<file path="src/rtl/iir_mc_pkg.sv">
// Shared definitions for the multi-channel biquad: tap indices, FSM states,
// accumulator sizing and the saturation range check.
package iir_mc_pkg;

  localparam int unsigned NUM_TAPS = 5;

  localparam logic [2:0] IDX_B0 = 3'd0;
  localparam logic [2:0] IDX_B1 = 3'd1;
  localparam logic [2:0] IDX_B2 = 3'd2;
  localparam logic [2:0] IDX_A1 = 3'd3;
  localparam logic [2:0] IDX_A2 = 3'd4;

  typedef enum logic [1:0] {
    ST_IDLE,
    ST_MAC,
    ST_OUT
  } state_e;

  typedef enum logic [1:0] {
    SAT_NONE,
    SAT_POS,
    SAT_NEG
  } sat_e;

  // Three guard bits cover the sum of five full-scale products.
  function automatic int acc_width(input int dw, input int cw);
    return dw + cw + 3;
  endfunction

  function automatic sat_e sat_check(input logic signed [127:0] v, input int dw);
    logic signed [127:0] hi;
    logic signed [127:0] lo;
    hi = (128'sd1 <<< (dw - 1)) - 128'sd1;
    lo = -(128'sd1 <<< (dw - 1));
    if (v > hi) return SAT_POS;
    if (v < lo) return SAT_NEG;
    return SAT_NONE;
  endfunction

endpackage

</file>
<file path="src/rtl/iir_mac_sat.sv">
// Shared signed multiply-accumulate with a registered accumulator; the
// output is the accumulator scaled down by FRAC and clamped to DATA_W.
module iir_mac_sat
  import iir_mc_pkg::*;
#(
  parameter int DATA_W = 32,
  parameter int COEF_W = 16,
  parameter int FRAC   = 14
) (
  input  logic                     clk,
  input  logic                     reset,
  input  logic                     clk_enable,
  input  logic                     clr_i,
  input  logic                     en_i,
  input  logic                     sub_i,
  input  logic signed [COEF_W-1:0] coef_i,
  input  logic signed [DATA_W-1:0] opnd_i,
  output logic signed [DATA_W-1:0] y_o
);

  localparam int ACC_W = acc_width(DATA_W, COEF_W);
  localparam int PRD_W = DATA_W + COEF_W;

  logic signed [PRD_W-1:0] prod;
  logic signed [ACC_W-1:0] prod_ext;
  logic signed [ACC_W-1:0] acc_q;
  logic signed [ACC_W-1:0] acc_d;
  logic signed [ACC_W-1:0] shifted;
  logic signed [127:0]     shifted_ext;

  assign prod     = PRD_W'(coef_i) * PRD_W'(opnd_i);
  assign prod_ext = {{(ACC_W - PRD_W){prod[PRD_W-1]}}, prod};

  always_comb begin
    acc_d = acc_q;
    if (clr_i)     acc_d = '0;
    else if (en_i) acc_d = sub_i ? (acc_q - prod_ext) : (acc_q + prod_ext);
  end

  always_ff @(posedge clk or negedge reset) begin
    if (!reset)          acc_q <= '0;
    else if (clk_enable) acc_q <= acc_d;
  end

  // Arithmetic shift truncates toward -inf before the clamp.
  assign shifted     = acc_q >>> FRAC;
  assign shifted_ext = {{(128 - ACC_W){shifted[ACC_W-1]}}, shifted};

  always_comb begin
    case (sat_check(shifted_ext, DATA_W))
      SAT_POS: y_o = {1'b0, {(DATA_W-1){1'b1}}};
      SAT_NEG: y_o = {1'b1, {(DATA_W-1){1'b0}}};
      default: y_o = shifted[DATA_W-1:0];
    endcase
  end

endmodule

</file>
<file path="src/rtl/iir_biquad_mc.sv">
// Time-multiplexed direct-form-I biquad: one MAC serves NUM_CH channels,
// each with its own coefficients and x/y history.
module iir_biquad_mc
  import iir_mc_pkg::*;
#(
  parameter int  DATA_W = 32,
  parameter int  COEF_W = 16,
  parameter int  FRAC   = 14,
  parameter int  NUM_CH = 2,
  localparam int CH_W   = (NUM_CH > 1) ? $clog2(NUM_CH) : 1
) (
  input  logic                     clk,
  input  logic                     reset,
  input  logic                     clk_enable,
  input  logic                     start_coe,
  input  logic                     coe_we,
  input  logic [CH_W-1:0]          coe_ch,
  input  logic [2:0]               coe_idx,
  input  logic signed [COEF_W-1:0] coe_data,
  input  logic signed [DATA_W-1:0] data_in,
  input  logic [CH_W-1:0]          in_ch,
  input  logic                     in_valid,
  input  logic                     hold,
  output logic                     start_togivedata,
  output logic signed [DATA_W-1:0] data_out,
  output logic [CH_W-1:0]          out_ch,
  output logic                     start_toread
);

  state_e                   state_q;
  logic [2:0]               tap_q;
  logic signed [DATA_W-1:0] x_q;
  logic [CH_W-1:0]          ch_q;
  logic                     chv_q;
  logic                     coe_run_q;
  logic signed [DATA_W-1:0] data_out_q;
  logic [CH_W-1:0]          out_ch_q;
  logic                     toread_q;

  logic signed [COEF_W-1:0] coef_q [NUM_CH][NUM_TAPS];
  logic signed [DATA_W-1:0] x1_q   [NUM_CH];
  logic signed [DATA_W-1:0] x2_q   [NUM_CH];
  logic signed [DATA_W-1:0] y1_q   [NUM_CH];
  logic signed [DATA_W-1:0] y2_q   [NUM_CH];

  logic                     idle;
  logic                     coe_rise;
  logic                     ready;
  logic                     accept;
  logic                     in_ch_ok;
  logic                     coe_wr;
  logic [CH_W-1:0]          hidx;
  logic signed [COEF_W-1:0] mac_coef;
  logic signed [DATA_W-1:0] mac_opnd;
  logic signed [DATA_W-1:0] y_sat;

  // start_coe is only tracked in IDLE so a rise during a computation is
  // seen (and clears histories) once the FSM is back in IDLE.
  assign idle     = (state_q == ST_IDLE);
  assign coe_rise = idle & start_coe & ~coe_run_q;
  assign ready    = idle & start_coe & ~hold & ~coe_rise;
  assign accept   = ready & in_valid;
  assign in_ch_ok = ({1'b0, in_ch} < (CH_W+1)'(NUM_CH));
  assign coe_wr   = coe_we & (~start_coe | coe_rise) & (coe_idx <= IDX_A2)
                  & ({1'b0, coe_ch} < (CH_W+1)'(NUM_CH));

  assign hidx = chv_q ? ch_q : '0;

  always_comb begin
    mac_coef = coef_q[hidx][tap_q];
    case (tap_q)
      IDX_B0:  mac_opnd = x_q;
      IDX_B1:  mac_opnd = x1_q[hidx];
      IDX_B2:  mac_opnd = x2_q[hidx];
      IDX_A1:  mac_opnd = y1_q[hidx];
      IDX_A2:  mac_opnd = y2_q[hidx];
      default: mac_opnd = x_q;
    endcase
  end

  iir_mac_sat #(
    .DATA_W(DATA_W),
    .COEF_W(COEF_W),
    .FRAC  (FRAC)
  ) u_mac (
    .clk       (clk),
    .reset     (reset),
    .clk_enable(clk_enable),
    .clr_i     (accept),
    .en_i      (state_q == ST_MAC),
    .sub_i     (tap_q >= IDX_A1),
    .coef_i    (mac_coef),
    .opnd_i    (mac_opnd),
    .y_o       (y_sat)
  );

  always_ff @(posedge clk or negedge reset) begin
    if (!reset) begin
      state_q    <= ST_IDLE;
      tap_q      <= IDX_B0;
      x_q        <= '0;
      ch_q       <= '0;
      chv_q      <= 1'b0;
      coe_run_q  <= 1'b0;
      data_out_q <= '0;
      out_ch_q   <= '0;
      toread_q   <= 1'b0;
      for (int c = 0; c < NUM_CH; c++) begin
        x1_q[c] <= '0;
        x2_q[c] <= '0;
        y1_q[c] <= '0;
        y2_q[c] <= '0;
        for (int k = 0; k < NUM_TAPS; k++) coef_q[c][k] <= '0;
      end
    end else if (clk_enable) begin
      toread_q <= 1'b0;
      if (idle) coe_run_q <= start_coe;
      if (coe_wr) coef_q[coe_ch][coe_idx] <= coe_data;
      if (coe_rise) begin
        for (int c = 0; c < NUM_CH; c++) begin
          x1_q[c] <= '0;
          x2_q[c] <= '0;
          y1_q[c] <= '0;
          y2_q[c] <= '0;
        end
      end

      case (state_q)
        ST_IDLE: begin
          if (accept) begin
            x_q     <= data_in;
            ch_q    <= in_ch;
            chv_q   <= in_ch_ok;
            tap_q   <= IDX_B0;
            state_q <= ST_MAC;
          end
        end
        ST_MAC: begin
          // Samples tagged with a non-existent channel are dropped silently.
          if (tap_q == IDX_A2) state_q <= chv_q ? ST_OUT : ST_IDLE;
          else                 tap_q   <= tap_q + 3'd1;
        end
        ST_OUT: begin
          data_out_q <= y_sat;
          out_ch_q   <= ch_q;
          toread_q   <= 1'b1;
          x2_q[ch_q] <= x1_q[ch_q];
          x1_q[ch_q] <= x_q;
          y2_q[ch_q] <= y1_q[ch_q];
          y1_q[ch_q] <= y_sat;
          state_q    <= ST_IDLE;
        end
        default: state_q <= ST_IDLE;
      endcase
    end
  end

  assign start_togivedata = ready;
  assign data_out         = data_out_q;
  assign out_ch           = out_ch_q;
  assign start_toread     = toread_q;

endmodule

</file>
<file path="config.mk">
export PLATFORM = ihp-sg13g2
export DESIGN_NAME = iir_biquad_mc
export DESIGN_NICKNAME = d
export VERILOG_FILES = /design/src/rtl/iir_mc_pkg.sv /design/src/rtl/iir_mac_sat.sv /design/src/rtl/iir_biquad_mc.sv
export SDC_FILE = /design/constraint.sdc
export NUM_CORES = 2
export LEC_CHECK = 0
export BUFFER_PORTS_ARGS = -buffer_cell sg13g2_buf_2
export CAP_MARGIN = 15
export CORE_MARGIN = 20
export CORE_UTILIZATION = 50
export CTS_CLUSTER_DIAMETER = 150
export DETAILED_ROUTE_END_ITERATION = 8
export PLACE_DENSITY = 0.65
export SLEW_MARGIN = 10
export SYNTH_ARGS = -nofsm -noshare
export SYNTH_HDL_FRONTEND = slang
export SYNTH_SLANG_ARGS = --single-unit
</file>
<file path="constraint.sdc">
create_clock -name clk -period 8.9 [get_ports clk]
set_clock_uncertainty 0.05 [all_clocks]
set_input_delay 1.78 -clock clk [delete_from_list [all_inputs] [get_ports clk]]
set_output_delay 1.78 -clock clk [all_outputs]
set_load 0.1 [all_outputs]
</file>
==> metrics.txt <==
outcome=finished with violations; failing checks=max-fanout violations; Buf/Inv on CP=just over 40; vias in the first global route=around 52k; R2R Path Start=ch_q; Hold Path Stages=2; DRC=0; area post-placement=around 0.10 mm2; routed length on Metal2=between 100000 and 150000 um; CTS Sinks=541; area delta synth->final=5.490%; DRT antenna net count=0; max_slew headroom=0.7313; detailed placement HPWL=approximately 210000 um; most common cell in the netlist=nand2_1; Top Family by Delay on Critical Path=buffers and inverters; # fillers=~12k; Vias=approximately 56k; Slowest-stage cell, CP=a22oi_1; crit path DAT=approximately 9 ns; NumNets Final=around 8.3k; Hold Crit Start=data_out[1]; routed len/inst=~32 um; GRT Resource Usage Total=0.1313; CTS buffer count=86; first-pass GRT wire length=approximately 380000 um; Yosys top cell by area=dfrbpq_1; core area=between 0.2 and 0.25 mm2; syn nets=8001; area fraction of the dominant cell type after synthesis=0.2589; tap cells=0; # IOs=95; crit-path max cell delay=roughly 0.30 ns; library cells used by synthesis=40; final hold vios=0; initial antenna violation count=0; setup violators final=0; CP max FO=7; Max clock buf depth=3; pre-CTS setup slack=-0.3088 ns; flops & latches, synth=~540; DRT Wirelength=~260000 um; max cap viols=0; Final period util=0.9939; synthesized area=0.1024 mm2; largest net degree at the start of global routing=17; Worst R2R Setup Slack=between 0.05 and 0.06 ns; width of the die=around 500 um; routed vias/inst=just under 7; most instantiated cells after synthesis=nand2_1, o21ai_1, xnor2_1, buf_1, nor2_1; Pre-antenna DRT Iters=7; Synth Warn #=1; Req. time, crit path=9.05 ns; Critical Path Most Common Cell=buf_1; Fin Hold WS=between 0.2 and 0.25 ns; setup ws final=roughly 0.054 ns; max-fanout violation count=1; Initial Util=0.5034; Top FF cell, synth=dfrbpq_1; Worst setup EP type=register; Die Y=492.5 um; H-tree depth=4; clock latency on the worst-skew pair=0.37 ns; Non-Filler Cell Area, Final=0.1080 mm2; Metal3 WL=118000 um; initial DRC count=~4.2k; mean area per synthesized cell=12.89 um2; Worst Tran Pin Value=between 0.6 and 0.7 ns; Clk pin slew, worst setup/hold paths=~0.02 ns; gr ovfl total=0; CTS tree=done; Hold Crit Endpoint=data_out[1]; share of cells above drive strength 1=0.06730; Max Freq=113.0 MHz; unrepaired setup endpoints after global routing=true; minimum clock period=~9 ns; Seq. cell area=0.02651 mm2; cell row count=around 120; IO Port Bufs=94; area occupied by multi-input gates=between 0.06 and 0.07 mm2; Die ar.=roughly 0.24 mm2; Hold Crit Class=reg -> reg; critical path startpoint category=register; worst reg-to-reg path cell count=77; Seq/Total Area, Yosys=0.2589; Ant. Diodes=0; r2r endpoint=u_mac.acc_q[31]; Final GP Congestion=approximately 0.6; Pins Over Slew Limit=0; routed wl Metal4=18380 um; Root Driver=buf_16; crit path kind=reg -> reg; Cells after Synth=7941; largest cells by area after synthesis=dfrbpq_1, xnor2_1, o21ai_1
logic make-up after synthesis:
group,synth area share
xor+xnor,0.1530
mux,0.07318
compound gates,0.1959
flops,0.2589
simple gates,0.2076
buf+inv,0.1114
how the worst max path moves through the flow:
| stage | slack, ns | endpoint | cells past startpoint | startpoint |
|---|---|---|---|---|
| 2_1_floorplan | 1.27 | u_mac.acc_q[49] | 66 | ch_q |
| 3_3_place_gp | -0.31 | u_mac.acc_q[48] | 55 | ch_q |
| 3_5_place_dp | -0.31 | u_mac.acc_q[48] | 54 | ch_q |
| 4_1_cts | 0.00004 | u_mac.acc_q[49] | 58 | ch_q |
| 5_1_grt | -0.49 | u_mac.acc_q[31] | 76 | ch_q |
| 6_report | 0.05 | u_mac.acc_q[31] | 77 | ch_q |
state kept, by name, indices dropped and copies added (netlist names):
name	count
tap_q	3
start_toread	1
coe_run_q	1
x_q	32
y1_q	64
coef_q	160
state_q	2
ch_q	1
x1_q	64
data_out	32
x2_q	64
out_ch	1
u_mac.acc_q	51
y2_q	64
chv_q	1
placed cells by master, fill, tap and decap left out, types with 120 or more instances in the layout:
master and instances:
nand2_1 907, a22oi_1 344, nand3_1 188, inv_1 359, nand2b_1 142, and2_1 120, xor2_1 277, buf_1 921
mux2_1 352, a21o_1 175, xnor2_1 802, nor2_1 573, o21ai_1 850, a21oi_1 500, buf_2 224, dfrbpq_1 537
layer usage:
metal | part of all wire | global-route usage | up-vias
Metal1 | - | - | 27400
Metal2 | 0.47 | 0.3031 | 26250
Metal3 | 0.45 | 0.2209 | 2587
Metal4 | 0.071 | 0.006029 | 150
Metal5 | 0.0094 | 0.002789 | -
cell type report:
cell class,count,share of cell area
Clock buffer,97,0.04074
Clock inverter,5,0.0003528
Inverter,361,0.01824
Multi-Input combinational cell,6013,0.6012
Sequential cell,541,0.2454
Timing Repair Buffer,1215,0.09398
stage by stage:
stage               cells  setup TNS (ns)  utilization
floorplan            7941               0            -
finish               8232               0       0.5311
global route         8232          -2.556       0.5311
CTS                  7941               0       0.5160
detailed placement   7778          -1.515       0.4908
global placement     7778          -1.176       0.4908
tightest hold or removal path, cell delays in order (launching register included):
cell and delay, ns:
dfrbpq_1 0.17, nand2_1 0.04, o21ai_1 0.04
what timing repair did:
action	in CTS	in global routing
resized for setup	27	157
setup buffers	61	295
pin swaps	33	247
hold buffers	0	0
endpoints found under the setup margin	8	12
Power is not shown: default switching activity piles up to over one toggle a cycle in this logic, so the estimate is an artifact.
